--- config.mk ---
export PLATFORM = asap7
export DESIGN_NAME = jtag_tap_rsp_flat
export DESIGN_NICKNAME = d
export VERILOG_FILES = /design/src/rtl/jtag_tap_rsp_if.sv /design/src/rtl/jtag_tap_rsp.sv /design/src/flat_wrapper.sv
export SDC_FILE = /design/constraint.sdc
export NUM_CORES = 1
export LEC_CHECK = 0
export BUFFER_PORTS_ARGS = -buffer_cell BUFx4_ASAP7_75t_R
export CORE_ASPECT_RATIO = 0.7
export CORE_UTILIZATION = 42
export CORNER = TC
export CTS_BUF_LIST = BUFx4_ASAP7_75t_R BUFx8_ASAP7_75t_R
export DETAILED_ROUTE_END_ITERATION = 6
export PLACE_DENSITY = 0.63
export SYNTH_ARGS = -nofsm -noshare
export SYNTH_HDL_FRONTEND = slang
export SYNTH_SLANG_ARGS = --single-unit
--- constraint.sdc ---
# times in ps, capacitances in fF
create_clock -name jtag_clk_i -period 250 [get_ports jtag_clk_i]
set_clock_uncertainty 5 [all_clocks]
set_input_delay 12.5 -clock jtag_clk_i [delete_from_list [all_inputs] [get_ports jtag_clk_i]]
set_output_delay 12.5 -clock jtag_clk_i [all_outputs]
set_load 1 [all_outputs]
--- src/rtl/jtag_tap_rsp_if.sv ---
// JTAG link plus debug-bridge side-band bundle for the TAP responder.
//   master: JTAG initiator / bridge side (drives trstn, tms, tdi, dr_capture_i)
//   slave : TAP responder (drives tdo, tdo_en, tap_state, ir_o, dr_data_o,
//           dr_len_o, dr_valid_o)
interface jtag_tap_rsp_if #(
  parameter int unsigned IR_W = 4,
  parameter int unsigned DR_W = 64
);
  localparam int unsigned LEN_W = $clog2(DR_W) + 1;

  logic             trstn;
  logic             tms;
  logic             tdi;
  logic             tdo;
  logic             tdo_en;
  logic [3:0]       tap_state;
  logic [IR_W-1:0]  ir_o;
  logic [DR_W-1:0]  dr_capture_i;
  logic [DR_W-1:0]  dr_data_o;
  logic [LEN_W-1:0] dr_len_o;
  logic             dr_valid_o;

  modport master (
    output trstn, tms, tdi, dr_capture_i,
    input  tdo, tdo_en, tap_state, ir_o, dr_data_o, dr_len_o, dr_valid_o
  );

  modport slave (
    input  trstn, tms, tdi, dr_capture_i,
    output tdo, tdo_en, tap_state, ir_o, dr_data_o, dr_len_o, dr_valid_o
  );
endinterface

--- src/rtl/jtag_tap_rsp.sv ---
// JTAG TAP responder: IEEE 1149.1 16-state controller, IR and three data
// registers (IDCODE, BYPASS, USER). USER hands shifted words and bit counts
// to the debug bridge and captures a bridge word for shift-out.
//   jtag_clk_i : TCK, all state updates on posedge
//   rst        : synchronous active-high reset, highest priority
//   jtag       : slave side of jtag_tap_rsp_if (TMS/TDI/TDO/TRSTn link,
//                debug tap_state/ir_o, USER capture/data/len/valid)
module jtag_tap_rsp #(
  parameter int unsigned IR_W       = 4,
  parameter int unsigned DR_W       = 64,
  parameter logic [31:0] IDCODE_VAL = 32'h1000_1DB3,
  parameter logic [IR_W-1:0] INS_IDCODE = 4'b0010,
  parameter logic [IR_W-1:0] INS_USER   = 4'b0100,
  parameter logic [IR_W-1:0] INS_BYPASS = 4'b1111
) (
  input  logic          jtag_clk_i,
  input  logic          rst,
  jtag_tap_rsp_if.slave jtag
);

  localparam int unsigned LEN_W = $clog2(DR_W) + 1;
  localparam int unsigned ID_W  = 32;

  typedef enum logic [3:0] {
    TLR    = 4'd0,
    RTI    = 4'd1,
    SEL_DR = 4'd2,
    CAP_DR = 4'd3,
    SH_DR  = 4'd4,
    EX1_DR = 4'd5,
    PA_DR  = 4'd6,
    EX2_DR = 4'd7,
    UPD_DR = 4'd8,
    SEL_IR = 4'd9,
    CAP_IR = 4'd10,
    SH_IR  = 4'd11,
    EX1_IR = 4'd12,
    PA_IR  = 4'd13,
    EX2_IR = 4'd14,
    UPD_IR = 4'd15
  } tap_state_t;

  tap_state_t       state_q;
  tap_state_t       state_nxt;
  logic [IR_W-1:0]  ir_sr;
  logic [IR_W-1:0]  ir_q;
  logic [ID_W-1:0]  id_sr;
  logic             bp_sr;
  logic [DR_W-1:0]  user_sr;
  logic [LEN_W-1:0] cnt_q;
  logic [DR_W-1:0]  data_q;
  logic [LEN_W-1:0] len_q;
  logic             valid_q;
  logic             tdo_c;
  logic             sel_id;
  logic             sel_user;
  logic             sel_bypass;

  // Standard 1149.1 next-state function.
  function automatic tap_state_t tap_next(input tap_state_t s, input logic m);
    tap_state_t n;
    n = TLR;
    case (s)
      TLR:     n = m ? TLR    : RTI;
      RTI:     n = m ? SEL_DR : RTI;
      SEL_DR:  n = m ? SEL_IR : CAP_DR;
      CAP_DR:  n = m ? EX1_DR : SH_DR;
      SH_DR:   n = m ? EX1_DR : SH_DR;
      EX1_DR:  n = m ? UPD_DR : PA_DR;
      PA_DR:   n = m ? EX2_DR : PA_DR;
      EX2_DR:  n = m ? UPD_DR : SH_DR;
      UPD_DR:  n = m ? SEL_DR : RTI;
      SEL_IR:  n = m ? TLR    : CAP_IR;
      CAP_IR:  n = m ? EX1_IR : SH_IR;
      SH_IR:   n = m ? EX1_IR : SH_IR;
      EX1_IR:  n = m ? UPD_IR : PA_IR;
      PA_IR:   n = m ? EX2_IR : PA_IR;
      EX2_IR:  n = m ? UPD_IR : SH_IR;
      UPD_IR:  n = m ? SEL_DR : RTI;
      default: n = TLR;
    endcase
    return n;
  endfunction

  assign state_nxt = tap_next(state_q, jtag.tms);

  // Data register select; undefined opcodes fall through to BYPASS.
  assign sel_id     = (ir_q == INS_IDCODE);
  assign sel_user   = (ir_q == INS_USER);
  assign sel_bypass = (ir_q == INS_BYPASS) || !(sel_id || sel_user);

  // TAP controller and all register updates.
  always_ff @(posedge jtag_clk_i) begin
    if (rst) begin
      state_q <= TLR;
      ir_q    <= INS_IDCODE;
      ir_sr   <= INS_IDCODE;
      id_sr   <= '0;
      bp_sr   <= 1'b0;
      user_sr <= '0;
      cnt_q   <= '0;
      data_q  <= '0;
      len_q   <= '0;
      valid_q <= 1'b0;
    end else if (!jtag.trstn) begin
      // TAP reset keeps the last word handed to the bridge.
      state_q <= TLR;
      ir_q    <= INS_IDCODE;
      ir_sr   <= INS_IDCODE;
      cnt_q   <= '0;
      valid_q <= 1'b0;
    end else begin
      state_q <= state_nxt;
      valid_q <= 1'b0;
      case (state_q)
        CAP_IR: ir_sr <= IR_W'(2'b01);
        SH_IR:  ir_sr <= {jtag.tdi, ir_sr[IR_W-1:1]};
        UPD_IR: ir_q  <= ir_sr;
        CAP_DR: begin
          if (sel_id) begin
            id_sr <= IDCODE_VAL;
          end else if (sel_user) begin
            user_sr <= jtag.dr_capture_i;
            cnt_q   <= '0;
          end else begin
            bp_sr <= 1'b0;
          end
        end
        SH_DR: begin
          if (sel_id) begin
            id_sr <= {jtag.tdi, id_sr[ID_W-1:1]};
          end else if (sel_user) begin
            user_sr <= {jtag.tdi, user_sr[DR_W-1:1]};
            if (cnt_q != LEN_W'(DR_W)) cnt_q <= cnt_q + LEN_W'(1);
          end else begin
            bp_sr <= jtag.tdi;
          end
        end
        UPD_DR: begin
          if (sel_user) begin
            data_q  <= user_sr;
            len_q   <= cnt_q;
            valid_q <= 1'b1;
          end
        end
        default: ;
      endcase
      // Any entry into TLR (including the 5x TMS=1 escape) restores IDCODE.
      if (state_nxt == TLR) begin
        ir_q  <= INS_IDCODE;
        ir_sr <= INS_IDCODE;
      end
    end
  end

  // TDO mirrors bit 0 of the register that the next posedge will shift.
  always_comb begin
    tdo_c = 1'b0;
    if (state_q == SH_IR) begin
      tdo_c = ir_sr[0];
    end else if (state_q == SH_DR) begin
      if (sel_id)          tdo_c = id_sr[0];
      else if (sel_user)   tdo_c = user_sr[0];
      else if (sel_bypass) tdo_c = bp_sr;
    end
  end

  assign jtag.tdo        = tdo_c;
  assign jtag.tdo_en     = (state_q == SH_IR) || (state_q == SH_DR);
  assign jtag.tap_state  = state_q;
  assign jtag.ir_o       = ir_q;
  assign jtag.dr_data_o  = data_q;
  assign jtag.dr_len_o   = len_q;
  assign jtag.dr_valid_o = valid_q;

endmodule
--- src/flat_wrapper.sv ---
// flat-port wrapper written by rule: the top's interface ports become plain ports
module jtag_tap_rsp_flat 
#(
  parameter int unsigned IR_W       = 4,
  parameter int unsigned DR_W       = 64,
  parameter logic [31:0] IDCODE_VAL = 32'h1000_1DB3,
  parameter logic [IR_W-1:0] INS_IDCODE = 4'b0010,
  parameter logic [IR_W-1:0] INS_USER   = 4'b0100,
  parameter logic [IR_W-1:0] INS_BYPASS = 4'b1111
)
  (jtag_clk_i, rst, jtag_trstn, jtag_tms, jtag_tdi, jtag_dr_capture_i, jtag_tdo, jtag_tdo_en, jtag_tap_state, jtag_ir_o, jtag_dr_data_o, jtag_dr_len_o, jtag_dr_valid_o);
  jtag_tap_rsp_if #(.IR_W(IR_W), .DR_W(DR_W)) jtag_i ();
  input  logic jtag_clk_i;
  input  logic rst;
  input wire logic [$bits(jtag_i.trstn)-1:0] jtag_trstn;
  input wire logic [$bits(jtag_i.tms)-1:0] jtag_tms;
  input wire logic [$bits(jtag_i.tdi)-1:0] jtag_tdi;
  input wire logic [$bits(jtag_i.dr_capture_i)-1:0] jtag_dr_capture_i;
  output wire logic [$bits(jtag_i.tdo)-1:0] jtag_tdo;
  output wire logic [$bits(jtag_i.tdo_en)-1:0] jtag_tdo_en;
  output wire logic [$bits(jtag_i.tap_state)-1:0] jtag_tap_state;
  output wire logic [$bits(jtag_i.ir_o)-1:0] jtag_ir_o;
  output wire logic [$bits(jtag_i.dr_data_o)-1:0] jtag_dr_data_o;
  output wire logic [$bits(jtag_i.dr_len_o)-1:0] jtag_dr_len_o;
  output wire logic [$bits(jtag_i.dr_valid_o)-1:0] jtag_dr_valid_o;
  assign jtag_i.trstn = jtag_trstn;
  assign jtag_i.tms = jtag_tms;
  assign jtag_i.tdi = jtag_tdi;
  assign jtag_i.dr_capture_i = jtag_dr_capture_i;
  assign jtag_tdo = jtag_i.tdo;
  assign jtag_tdo_en = jtag_i.tdo_en;
  assign jtag_tap_state = jtag_i.tap_state;
  assign jtag_ir_o = jtag_i.ir_o;
  assign jtag_dr_data_o = jtag_i.dr_data_o;
  assign jtag_dr_len_o = jtag_i.dr_len_o;
  assign jtag_dr_valid_o = jtag_i.dr_valid_o;
  jtag_tap_rsp #(.IR_W(IR_W), .DR_W(DR_W), .IDCODE_VAL(IDCODE_VAL), .INS_IDCODE(INS_IDCODE), .INS_USER(INS_USER), .INS_BYPASS(INS_BYPASS)) u_core (.jtag_clk_i(jtag_clk_i), .rst(rst), .jtag(jtag_i));
endmodule
After elaboration in Yosys (flattened, before gate mapping)
Cells that the tools add are included.
Word-level totals
  register bits after elaboration: 188
  output and inout port bits: 82
Operators by class
  muxes and demuxes: 39
  reduce and logical (&&, ||, !) cells: 19
  equality and inequality tests: 28
  add/sub/neg operators: 1
  bitwise operators: 2
Operators by type and width (number)
  two-way mux 64 bit: 4
  one-hot mux 64 bit (2 select lines): 1
  two-way mux 32 bit: 2
  one-hot mux 32 bit (2 select lines): 1
  one-hot mux 4 bit (12 select lines): 1
  equality test 4 bit (second input constant): 9
  two-way mux 7 bit: 5
  equality test 4 x 3 -> 1 bit (second input constant): 5
  AND reduction 6 bit: 3
  two-way mux 4 bit: 4
  one-hot mux 7 bit (2 select lines): 1
  two-way mux 1 bit: 13
  equality test 4 x 2 -> 1 bit (second input constant): 3
  != test 2 x 1 -> 1 bit (second input constant): 5
  OR reduction 3 bit: 3
  zero test 4 bit: 2
  != test 2 bit (second input constant): 4
  one-hot mux 4 bit (2 select lines): 1
  adder 7 x 1 -> 7 bit (second input constant): 1
  != test 7 bit (second input constant): 1
  two-way mux 2 bit: 3
  two-way mux 3 bit: 2
  OR reduction 2 bit: 3
  equality test 4 x 1 -> 1 bit (second input constant): 1
  other kinds (7): 11

Longest topological paths before layout
Gate-level depths: netlist (run 1).
  depth in word-level cells: 9
  depth in mapped cells: 8
  gate-level depth less buffers: 5

Least setup slack after synthesis (run 1)
OpenSTA, ideal clock, no wires.
  kind: flip-flop to flip-flop
  start: register u_core.state_q[3], in the netlist u_core.jtag.tap_state[3]
  end: register u_core.id_sr[29]
  path slack: -31.8 ps
  data arrival time: 256.1 ps
  setup time: 20.7 ps
  period minus slack after synthesis: 281.8 ps
  path buffers: 3
  required time: 224.3 ps
  cell stages (with the launch flop): 9
  path through: DFFHQNx1 > INVx4 > OR3x2 > BUFx6f > BUFx3 > BUFx2 > OR4x1 > OA21x2 > NOR2x1
On the way
  longest elaborated chain between the ends: 3
Ends and longest elaborated chain
  start, declared: RTL line jtag_tap_rsp.sv:43  | tap_state_t state_q;
  start signal, assigned: RTL line jtag_tap_rsp.sv:113  | state_q <= state_nxt;
  equality test 4 x 3 -> 1 bit / equality test 4 x 2 -> 1 bit (equally long branches): RTL line jtag_tap_rsp.sv:115  | case (state_q)
  != test 2 x 1 -> 1 bit (no source line) / nonzero test 2 bit (equally long branches)
  AND reduction 4 bit (no source line)
  end signal, assigned: RTL line jtag_tap_rsp.sv:131  | id_sr <= {jtag.tdi, id_sr[ID_W-1:1]};
  end, declared: RTL line jtag_tap_rsp.sv:47  | logic [ID_W-1:0] id_sr;
Several ways; a longest one is shown, not always the timed one.
A chain may end at the register's enable or synchronous reset.

Worst setup path in the final report (run 1)
  start: register u_core.state_q[3], in the netlist u_core.jtag.tap_state[3]
  end: register u_core.data_q[28], in the netlist u_core.jtag.dr_data_o[28]
On the way
  longest elaborated chain between the ends: 2
Ends and longest elaborated chain
  equality test 4 bit: RTL line jtag_tap_rsp.sv:115
  AND reduction 3 bit (no source line)
  end signal, assigned: RTL line jtag_tap_rsp.sv:141  | data_q <= user_sr;
  end, declared: RTL line jtag_tap_rsp.sv:51  | logic [DR_W-1:0] data_q;
Every way passes these cells.

==> results of run 1 <==
metrics by stage:
stage / setup TNS [ps] / worst slack, ps / instance area, µm²
3_5_place_dp: -3134 / -31.98 / 147.3
4_1_cts: -7725 / -60.15 / 176.4
5_1_grt: -9818 / -68.33 / 179.4
3_3_place_gp: -2766 / -29.85 / 147.3
6_report: -8656 / -62.17 / 179.4
2_1_floorplan: -3055 / -28.73 / 131.1
power by group:
part           switching (mW)  internal (mW)
clock                   0.353          0.255
combinational          0.0485         0.0689
sequential           0.000337          0.886
total                   0.402           1.21
state kept, by name (all words and copies together) (netlist names):
name	count
u_core.user_sr	64
u_core.ir_sr	4
u_core.jtag.dr_len_o	7
u_core.bp_sr	1
u_core.jtag.dr_valid_o	1
u_core.jtag.tap_state	4
u_core.jtag.ir_o	4
u_core.cnt_q	7
u_core.jtag.dr_data_o	64
u_core.id_sr	32
layer usage:
| metal | vias to the layer above | wire (µm) | GRT usage (%) | part of all wire, % |
|---|---|---|---|---|
| M4 | 99 | 277 | 2.679 | 9.0 |
| M7 | - | 0 | 0 | 0 |
| M6 | 0 | 0 | 0 | 0 |
| M2 | 5494 | 1359 | 25.40 | 44 |
| M1 | 3891 | - | - | - |
| M5 | 0 | 95 | 2.373 | 3.1 |
| M3 | 551 | 1342 | 17.88 | 44 |
cells by family (layout without fill, tap and decap cells):
family                 Yosys count  after routing  synth area share, %
buffers and inverters          183            556                9.219
flip-flops                     188            188                43.49
AND/OR/NAND/NOR                251            254                18.09
XOR/XNOR                         3              3               0.3817
AO/OA/AOI/OAI                  277            277                28.81
Yosys cell counts, drive strengths merged:
master	number
OA21	27
AND3	16
AND4	9
AO33	1
BUF	81
INV	102
OR3	16
AO221	1
NOR2	26
AOI221	1
AOI22	1
OA211	146
OR4	24
DFFHQN	188
OA22	2
OR2	6
AND2	6
AOI21	3
AO21	10
AND5	2
NOR3	1
OAI21	1
XNOR2	2
AO211	1
AO32	7
AOI211	74
XOR2	1
NAND2	145
AO22	2
timing repair:
item | in CTS | in global routing
hold buffers | 134 | 0
endpoints found under the hold margin | 74 | 0
resized for setup | 132 | 50
pin swaps | 30 | 31
endpoints found under the setup margin | 182 | 186
setup buffers | 36 | 11
gates cloned | 34 | 9
area by class of cell:
type | count | area share [%]
multi-input combinational | 534 | 35.76
tap | 106 | 1.723
inverter | 102 | 2.560
timing repair buffer | 422 | 26.64
clock buffer | 17 | 1.617
sequential | 188 | 30.57
clock inverter | 15 | 1.130
path summary, 6_finish.rpt:
kind	from	endpoint	slack [ps]
setup / recovery	u_core.jtag.tap_state[3]$_SDFF_PP0_	u_core.jtag.dr_data_o[28]$_SDFFE_PP0P_	-62
setup reg to reg	u_core.jtag.tap_state[3]$_SDFF_PP0_	u_core.jtag.dr_data_o[28]$_SDFFE_PP0P_	-62
hold reg to reg	u_core.ir_sr[0]$_SDFFE_PP0P_	u_core.ir_sr[0]$_SDFFE_PP0P_	52
hold / removal	jtag_tdi	u_core.user_sr[63]$_SDFFE_PP0P_	5
worst min-delay path: cells and delay by family:
kind	cells	cell delay, ps
buffers and inverters	3	52
AO/OA/AOI/OAI	2	39
==> results.txt, run 1 <==
number of warnings issued by yosys: 1
first-pass GRT wire length: 4693 µm
post-synth cell types: 36
total number of vias: 10040
number of max-slew violations in the final report: 0
total die area: 374.5 µm²
ports placed on the boundary: 151
Buf/Inv on CP: 4
final weighted congestion in routability-driven placement: 0.5359
Avg WL per Cell: 2.222 µm
Root Buffer: BUFx4_ASAP7_75t_R
count of max-cap constraint violations: 0
sink count of the clock tree: 188
Setup-failing EPs final: 182
vias in the first global route: 9025
number of detailed-routing iterations run before antenna repair: 3
post-detailed-route DRC marker count: 0
biggest area consumer among synthesized cells: DFFHQNx1_ASAP7_75t_R
hold_ws: 4.845 ps
worst-case clock buffer depth: 2
crit path max-delay cell type: DFFHQNx1_ASAP7_75t_R
startpoint type of the worst setup path: register
fraction of layout instances using a drive strength above 1: 57.20%
commonest non-fill, non-tap cells in the layout: 187 x DFFHQNx1_ASAP7_75t_R, 151 x BUFx4_ASAP7_75t_R, 146 x OA211x2_ASAP7_75t_R, 134 x BUFx2_ASAP7_75t_R, 97 x INVx1_ASAP7_75t_R
cell depth of the worst hold path: 5
multi-input logic area: 64.14 µm²
largest net degree at the start of global routing: 93
worst path arrival time: 381 ps
cell depth of the worst flop-to-flop path: 8
global-route total usage across every layer: 9.856%
antenna cell count: 0
post-layout min period: 312.2 ps
transition time at the pin with the least slew margin: 249.1 ps
delay of the slowest critical-path stage: 65 ps
share of the yosys chip area belonging to registers: 43.49%
maximum clock frequency: 3203 MHz
headroom to the max-slew limit: 22.14%
Num CTS Buffers: 17
proportion of netlist area held by the largest area contributor: 43.49%
CP Class: reg2reg
wire length after detailed routing: 3075 µm
cell type with the highest occurrence count on the critical path: BUFx3_ASAP7_75t_R
die boundary height: 16.49 µm
crit end category: register
die width: 22.71 µm
number of violations reported at the end of detailed-routing iteration 0: 225
cell-by-cell listing of the critical path: BUFx3, BUFx3, OR4x2, NOR2x2, BUFx6f, BUFx16f, NAND2x2, OA211x2
post-synthesis instance area: 126.0 µm²
Detailed Place HPWL: 1762 µm
synthesized netlist net count: 971
Worst-Skew Late Latency: 82 ps
final core utilization: 60.77%
final worst-path cycle share: 124.9%
Yosys reg bits: 188
initial core utilization: 42.70%
cell depth of the worst setup path: 8
count of fill cells added during filler insertion: 1419
CTS tree: done
leak pwr: 220.7 nW
row count: 53
total number of H-tree levels: 4
VDD IR max: 3925 µV
Final Hold Viols: 0
count of buffers inserted at the top-level ports: 150
result of the run: finished, violations left
clock transition at the registers of the reported paths: 21 ps
biggest area contributors in the synthesized netlist: DFFHQNx1_ASAP7_75t_R 43%, OA211x2_ASAP7_75t_R 14%, AOI211x1_ASAP7_75t_R 10%
violated checks: negative setup slack
Placeable Area: 295.2 µm²
Cell Count Post-Placement: 1136
routed via count divided by cell count: 7.251
Post-DRT Antenna Nets: 0
maximum fanout along the worst path: 6
RSZ-0062 raised after global routing: yes
Design Power: 1.611 mW
Area growth syn-to-layout: 42.31%
Min-Delay Path Class: in2reg
number of instances in the synthesized netlist: 902
ratio of total power to cell area: 8982 nW/µm²
non-filler cells in the finished layout: 1384
average cell area after synthesis: 0.1397 µm²
fin worst setup slack: -62.17 ps
family with the most delay on the worst path: buffers and inverters
# nets final: 1334
data required time at the worst endpoint: 319 ps
Sequential Area: 54.84 µm²
total congestion overflow: 0
most common library cell in the layout ignoring fill and taps: DFFHQNx1_ASAP7_75t_R
Note: power is estimated with default switching activity, not from simulation.
==> run 2: changes to the inputs <==
- CORE_ASPECT_RATIO: 0.7 -> 1.25
==> results.txt, run 2 (same netlist as run 1, synthesis figures left out) <==
Post-DRT Antenna Nets: 0 (unchanged)
post-detailed-route DRC marker count: 0 (unchanged)
cell type with the highest occurrence count on the critical path: BUFx6f_ASAP7_75t_R
relative contribution of combinational cells to total power: 7.2% (about the same)
count of max-cap constraint violations: 0 (unchanged)
first-pass GRT wire length: 4618 µm (-1.6%)
Area growth syn-to-layout: 41.96%
total die area: 373.8 µm² (-0.18%)
CTS tree: done
Setup-failing EPs final: 179 (-1.6%)
Cell Count Post-Placement: 1173 (+3.3%)
die boundary height: 21.37 µm (+30%)
Worst-Skew Late Latency: 82 ps (about the same)
maximum fanout along the worst path: 7 (+1)
sw power: 0.3833 mW (-4.5%)
total number of vias: 9701 (-3.3%)
total number of H-tree levels: 4 (unchanged)
cell-by-cell listing of the critical path: BUFx3, BUFx6f, NAND2x2, OR3x2, BUFx6f, BUFx12f, AO211x2, OR3x1, OA211x2
worst path arrival time: 376 ps (-6 ps)
routed via count divided by cell count: 6.900 (-4.8%)
count of fill cells added during filler insertion: 1424 (+0.35%)
RSZ-0062 raised after global routing: yes
family with the most delay on the worst path: buffers and inverters
GR M4 Demand/Resource: 2.205% (-0.47 points)
vias in the first global route: 9389 (+4.0%)
delay of the slowest critical-path stage: 56 ps (-9 ps)
most common library cell in the layout ignoring fill and taps: DFFHQNx1_ASAP7_75t_R
# nets final: 1320 (-1.0%)
non-filler cells in the finished layout: 1406 (+1.6%)
GRT Max-Usage Layer: M2
count of buffers inserted at the top-level ports: 150 (unchanged)
largest net degree at the start of global routing: 93 (unchanged)
clock transition at the registers of the reported paths: 21 ps (about the same)
result of the run: finished, violations left
ratio of total power to cell area: 9017 nW/µm² (+0.38%)
final worst-path cycle share: 121.1% (-3.8 points)
instance area at placement: 149.1 µm² (+1.2%)
crit path max-delay cell type: DFFHQNx1_ASAP7_75t_R
violated checks: negative setup slack
startpoint type of the worst setup path: register
Avg WL per Cell: 2.055 µm (-7.5%)
Worst Setup Slack post-DPL: -25.32 ps (+6.663 ps)
total congestion overflow: 0 (unchanged)
fraction of layout instances using a drive strength above 1: 56.25% (-0.95 points)
global-route total usage across every layer: 9.547% (-0.31 points)
sink count of the clock tree: 188 (unchanged)
Root Buffer: BUFx4_ASAP7_75t_R
Min-Delay Path Class: in2reg
crit end category: register
Num CTS Buffers: 17 (unchanged)
share of total power in the clock network: 37.9% (+0.2 points)
number of detailed-routing iterations run before antenna repair: 3 (unchanged)
Detailed Place HPWL: 1727 µm (-2.0%)
wire length after detailed routing: 2890 µm (-6.0%)
Design Power: 1.613 mW (+0.13%)
multi-input logic area: 63.76 µm² (-0.59%)
leak pwr: 220.2 nW (-0.23%)
VDD IR max: 4081 µV (+4.0%)
fin worst setup slack: -52.63 ps (+9.541 ps)
initial core utilization: 42.57% (-0.13 points)
fraction of M2 tracks used by global routing: 21.03% (-4.4 points)
internal power: 1.230 mW (+1.7%)
ports placed on the boundary: 151 (unchanged)
Sequential Area: 54.84 µm² (unchanged)
transition time at the pin with the least slew margin: 244.2 ps (-4.982 ps)
maximum clock frequency: 3304 MHz (+3.2%)
part of the power in registers: 55.0% (about the same)
post-layout min period: 302.6 ps (-9.541 ps)
final core utilization: 60.44% (-0.33 points)
worst-case clock buffer depth: 2 (unchanged)
final weighted congestion in routability-driven placement: 0.5379 (+0.37%)
final standard cell area without fillers: 178.9 µm² (-0.25%)
data required time at the worst endpoint: 323 ps (+4 ps)
hold_ws: 7.068 ps (+2.224 ps)
die width: 17.49 µm (-23%)
antenna cell count: 0 (unchanged)
commonest non-fill, non-tap cells in the layout: 187 x DFFHQNx1_ASAP7_75t_R, 153 x BUFx4_ASAP7_75t_R, 146 x OA211x2_ASAP7_75t_R, 137 x BUFx2_ASAP7_75t_R, 98 x INVx1_ASAP7_75t_R
Buf/Inv on CP: 4 (unchanged)
global-route track usage on M3: 20.46% (+2.6 points)
number of violations reported at the end of detailed-routing iteration 0: 257 (+14%)
Final Hold Viols: 0 (unchanged)
Placeable Area: 296.1 µm² (+0.30%)
number of max-slew violations in the final report: 0 (unchanged)
CP Class: reg2reg
headroom to the max-slew limit: 23.70% (+1.6 points)
row count: 71 (+34%)
net switching share of the total power: 23.76% (-1.2 points)
setup TNS: -7565 ps (+1091 ps)
-- run 2: cell count changes in the layout (fill, tap and decap cells not counted), moves of 2 or more --
cell                      previous run  this run
BUFx10_ASAP7_75t_R                   0         3
NAND2x1_ASAP7_75t_R                 83        87
NAND2x2_ASAP7_75t_R                 62        58
BUFx3_ASAP7_75t_R                   46        37
BUFx2_ASAP7_75t_R                  134       137
INVx2_ASAP7_75t_R                    5         2
BUFx6f_ASAP7_75t_R                  46        31
BUFx12f_ASAP7_75t_R                 34        40
BUFx4_ASAP7_75t_R                  151       153
CKINVDCx5p33_ASAP7_75t_R             2         0
-- run 2: timing repair --
| item | 4_1_cts | 5_1_grt |
|---|---|---|
| hold buffers | 135 | 1 |
| resized for setup | 129 | 29 |
| setup endpoints to repair | 182 | 182 |
| gates cloned | 36 | 4 |
| pin swaps | 28 | 9 |
| hold endpoints to repair | 76 | 1 |
| setup buffers | 19 | 9 |
-- run 2: layout make-up --
cell class / count / area share [%]
inverter: 102 / 2.559
multi-input combinational: 532 / 35.63
tap: 142 / 2.314
clock inverter: 12 / 0.6193
clock buffer: 20 / 1.833
timing repair buffer: 410 / 26.39
sequential: 188 / 30.65
-- run 2: per-layer routing --
| layer | share of wire [%] | routed length [µm] | up-vias |
|---|---|---|---|
| M5 | 2.9 | 83 | 0 |
| M7 | 0 | 0 | - |
| M4 | 6.5 | 188 | 94 |
| M1 | - | - | 3861 |
| M6 | 0 | 0 | 0 |
| M2 | 38 | 1107 | 5338 |
| M3 | 52 | 1510 | 408 |
-- run 2: path summary, 6_finish.rpt --
| path | startpoint | endpoint | slack, ps | cells past startpoint |
|---|---|---|---|---|
| worst min register to register | u_core.id_sr[5]$_SDFFE_PP0P_ | u_core.id_sr[5]$_SDFFE_PP0P_ | 52 | 1 |
| worst max register to register | u_core.jtag.tap_state[0]$_SDFF_PP0_ | u_core.id_sr[0]$_SDFFE_PP0P_ | -53 | 9 |
| worst min-delay path | jtag_trstn | u_core.jtag.ir_o[1]$_SDFFE_PP1P_ | 7 | 6 |
| worst max-delay path | u_core.jtag.tap_state[0]$_SDFF_PP0_ | u_core.id_sr[0]$_SDFFE_PP0P_ | -53 | 9 |
-- run 2: worst reg2reg max path, delay by kind of cell (launching register included) --
family / cells / stage delay (ps)
AND/OR/NAND/NOR: 3 / 81
AO/OA/AOI/OAI: 2 / 70
buffers and inverters: 4 / 87
flip-flops: 1 / 56
-- run 2: power groups by stage --
stage,Combinational [mW],Sequential [mW],Clock (mW)
finish,0.116,0.887,0.611
global route,0.121,0.886,0.642
CTS,0.116,0.888,0.616
detailed placement,0.0778,0.923,0
global placement,0.0781,0.923,0
floorplan,0.0396,0.923,0
==> run 3: changes to the inputs <==
- CORE_MARGIN: unset -> 3
==> results.txt, run 3 (same netlist as run 1, synthesis figures left out) <==
result of the run: finished, violations left
violated checks: negative setup slack
number of violations reported at the end of detailed-routing iteration 0: 243 (-5.4%)
transition time at the pin with the least slew margin: 187.9 ps (-56.29 ps)
antenna cell count: 0 (unchanged)
Setup-failing EPs final: 181 (+1.1%)
number of max-slew violations in the final report: 0 (unchanged)
count of max-cap constraint violations: 0 (unchanged)
worst reg2reg path endpoint: u_core.jtag.dr_data_o[11]$_SDFFE_PP0P_
setup TNS: -7747 ps (-181.7 ps)
commonest non-fill, non-tap cells in the layout: 187 x DFFHQNx1_ASAP7_75t_R, 147 x BUFx4_ASAP7_75t_R, 146 x OA211x2_ASAP7_75t_R, 139 x BUFx2_ASAP7_75t_R, 97 x INVx1_ASAP7_75t_R
final worst-path cycle share: 121.9% (+0.84 points)
worst reg2reg setup slack: -55 ps (-2 ps)
total congestion overflow: 0 (unchanged)
largest net degree at the start of global routing: 93 (unchanged)
routed via count divided by cell count: 6.857 (-0.62%)
RSZ-0062 raised after global routing: yes
VDD IR max: 3900 µV (-4.4%)
crit end category: register
clock transition at the registers of the reported paths: 21 ps (about the same)
initial core utilization: 43.18% (+0.61 points)
ports placed on the boundary: 151 (unchanged)
Num CTS Buffers: 17 (unchanged)
final weighted congestion in routability-driven placement: 0.5458 (+1.5%)
first-pass GRT wire length: 4790 µm (+3.7%)
CTS tree: done
die boundary height: 25.37 µm (+19%)
Min-Delay Path Class: in2reg
critical path endpoint: u_core.jtag.dr_data_o[11]$_SDFFE_PP0P_
Worst Setup Slack post-DPL: -22.33 ps (+2.988 ps)
count of buffers inserted at the top-level ports: 150 (unchanged)
startpoint type of the worst setup path: register
row count: 70 (-1.4%)
final core utilization: 61.39% (+0.95 points)
Root Buffer: BUFx4_ASAP7_75t_R
worst-case clock buffer depth: 2 (unchanged)
fin worst setup slack: -54.73 ps (-2.098 ps)
data required time at the worst endpoint: 320 ps (-3 ps)
ratio of total power to cell area: 8984 nW/µm² (-0.36%)
total number of vias: 9696 (-0.052%)
vias in the first global route: 9152 (-2.5%)
Worst-Skew Late Latency: 82 ps (about the same)
CP Class: reg2reg
Detailed Place HPWL: 2067 µm (+20%)
headroom to the max-slew limit: 41.29% (+18 points)
wire length after detailed routing: 3287 µm (+14%)
post-layout min period: 304.7 ps (+2.098 ps)
most common library cell in the layout ignoring fill and taps: DFFHQNx1_ASAP7_75t_R
Avg WL per Cell: 2.325 µm (+13%)
leak pwr: 218.8 nW (-0.64%)
count of fill cells added during filler insertion: 1483 (+4.1%)
fraction of layout instances using a drive strength above 1: 56.99% (+0.74 points)
Placeable Area: 291.9 µm² (-1.4%)
maximum clock frequency: 3282 MHz (-0.69%)
worst path arrival time: 375 ps (about the same)
hold_ws: 8.378 ps (+1.310 ps)
post-detailed-route DRC marker count: 0 (unchanged)
total number of H-tree levels: 4 (unchanged)
Post-DRT Antenna Nets: 0 (unchanged)
Area growth syn-to-layout: 42.16%
sink count of the clock tree: 188 (unchanged)
maximum fanout along the worst path: 6 (-1)
# nets final: 1330 (+0.76%)
Final Hold Viols: 0 (unchanged)
number of detailed-routing iterations run before antenna repair: 4 (+1)
R2R Path Start: u_core.jtag.tap_state[0]$_SDFF_PP0_
cell depth of the worst flop-to-flop path: 9 (unchanged)
global-route total usage across every layer: 6.775% (-2.8 points)
total die area: 545.3 µm² (+46%)
die width: 21.49 µm (+23%)
CP Launch Point: u_core.jtag.tap_state[0]$_SDFF_PP0_
[run 3: cell types whose count changed in the layout (fill, tap and decap cells not counted), moves of 2 or more]
cell	before	now
NAND2x1_ASAP7_75t_R	87	82
BUFx4_ASAP7_75t_R	153	147
BUFx24_ASAP7_75t_R	2	0
BUFx2_ASAP7_75t_R	137	139
BUFx3_ASAP7_75t_R	37	43
BUFx12f_ASAP7_75t_R	40	42
BUFx16f_ASAP7_75t_R	5	1
NAND2x2_ASAP7_75t_R	58	63
BUFx6f_ASAP7_75t_R	31	44
BUFx10_ASAP7_75t_R	3	0
NOR2x1_ASAP7_75t_R	23	25
[run 3: stage by stage]
stage	power (mW)	cell area, µm²	std cells
detailed placement	1.000	148.4	1174
finish	1.610	179.2	1414
global route	1.647	179.2	1414
CTS	1.614	170.0	1375
floorplan	0.9627	131.1	902
global placement	0.9999	148.4	1174
[run 3: worst min path at each step]
| stage | end | slack, ps | startpoint | cells after the start |
|---|---|---|---|---|
| floorplan | u_core.jtag.ir_o[1]$_SDFFE_PP1P_ | 28 | jtag_trstn | 3 |
| global placement | u_core.id_sr[4]$_SDFFE_PP0P_ | 53 | u_core.id_sr[4]$_SDFFE_PP0P_ | 1 |
| detailed placement | u_core.id_sr[8]$_SDFFE_PP0P_ | 52 | u_core.id_sr[8]$_SDFFE_PP0P_ | 1 |
| CTS | u_core.user_sr[63]$_SDFFE_PP0P_ | 0.7 | jtag_tdi | 5 |
| global route | u_core.jtag.tap_state[1]$_SDFF_PP0_ | 3 | jtag_tms | 5 |
| finish | u_core.jtag.tap_state[1]$_SDFF_PP0_ | 8 | jtag_tms | 5 |
[run 3: area by class of cell]
class / count / area, µm² / area share, %
Sequential cell: 188 / 54.84 / 30.60
Clock buffer: 19 / 3.178 / 1.774
Multi-Input combinational cell: 534 / 64.18 / 35.82
Clock inverter: 13 / 1.327 / 0.7404
Timing Repair Buffer: 418 / 46.92 / 26.18
Inverter: 102 / 4.666 / 2.604
Tap cell: 140 / 4.082 / 2.278
[run 3: where the power goes]
part / leakage, nW / total [mW] / switching, mW / internal, mW
Clock: 5.59 / 0.605 / 0.338 / 0.268
Sequential: 41.1 / 0.887 / 0.000340 / 0.886
Combinational: 172 / 0.118 / 0.0482 / 0.0693
[run 3: what timing repair did]
item,4_1_cts,5_1_grt
cloned,15,21
setup buffers,20,23
hold buffers,134,2
endpoints found under the setup margin,182,184
pin swaps,14,26
hold endpoints to repair,75,3
gates resized for setup,90,114
[run 3: per-layer routing]
layer / GRT usage, % / vias to the layer above / wire length (µm) / share of wire (%)
M7: 0 / - / 0 / 0
M2: 14.17 / 5311 / 1219 / 37
M4: 2.542 / 105 / 271 / 8.2
M3: 13.51 / 397 / 1617 / 49
M1: - / 3883 / - / -
M5: 2.748 / 0 / 179 / 5.4
M6: 0 / 0 / 0 / 0
[run 3: critical path, cell delays in order, from the launching register on]
cell,delay [ps]
DFFHQNx1_ASAP7_75t_R,62
BUFx3_ASAP7_75t_R,25
NAND2x2_ASAP7_75t_R,10
OR4x2_ASAP7_75t_R,56
BUFx6f_ASAP7_75t_R,25
NOR2x2_ASAP7_75t_R,16
BUFx6f_ASAP7_75t_R,29
BUFx12f_ASAP7_75t_R,22
NAND2x2_ASAP7_75t_R,9
OA211x2_ASAP7_75t_R,34
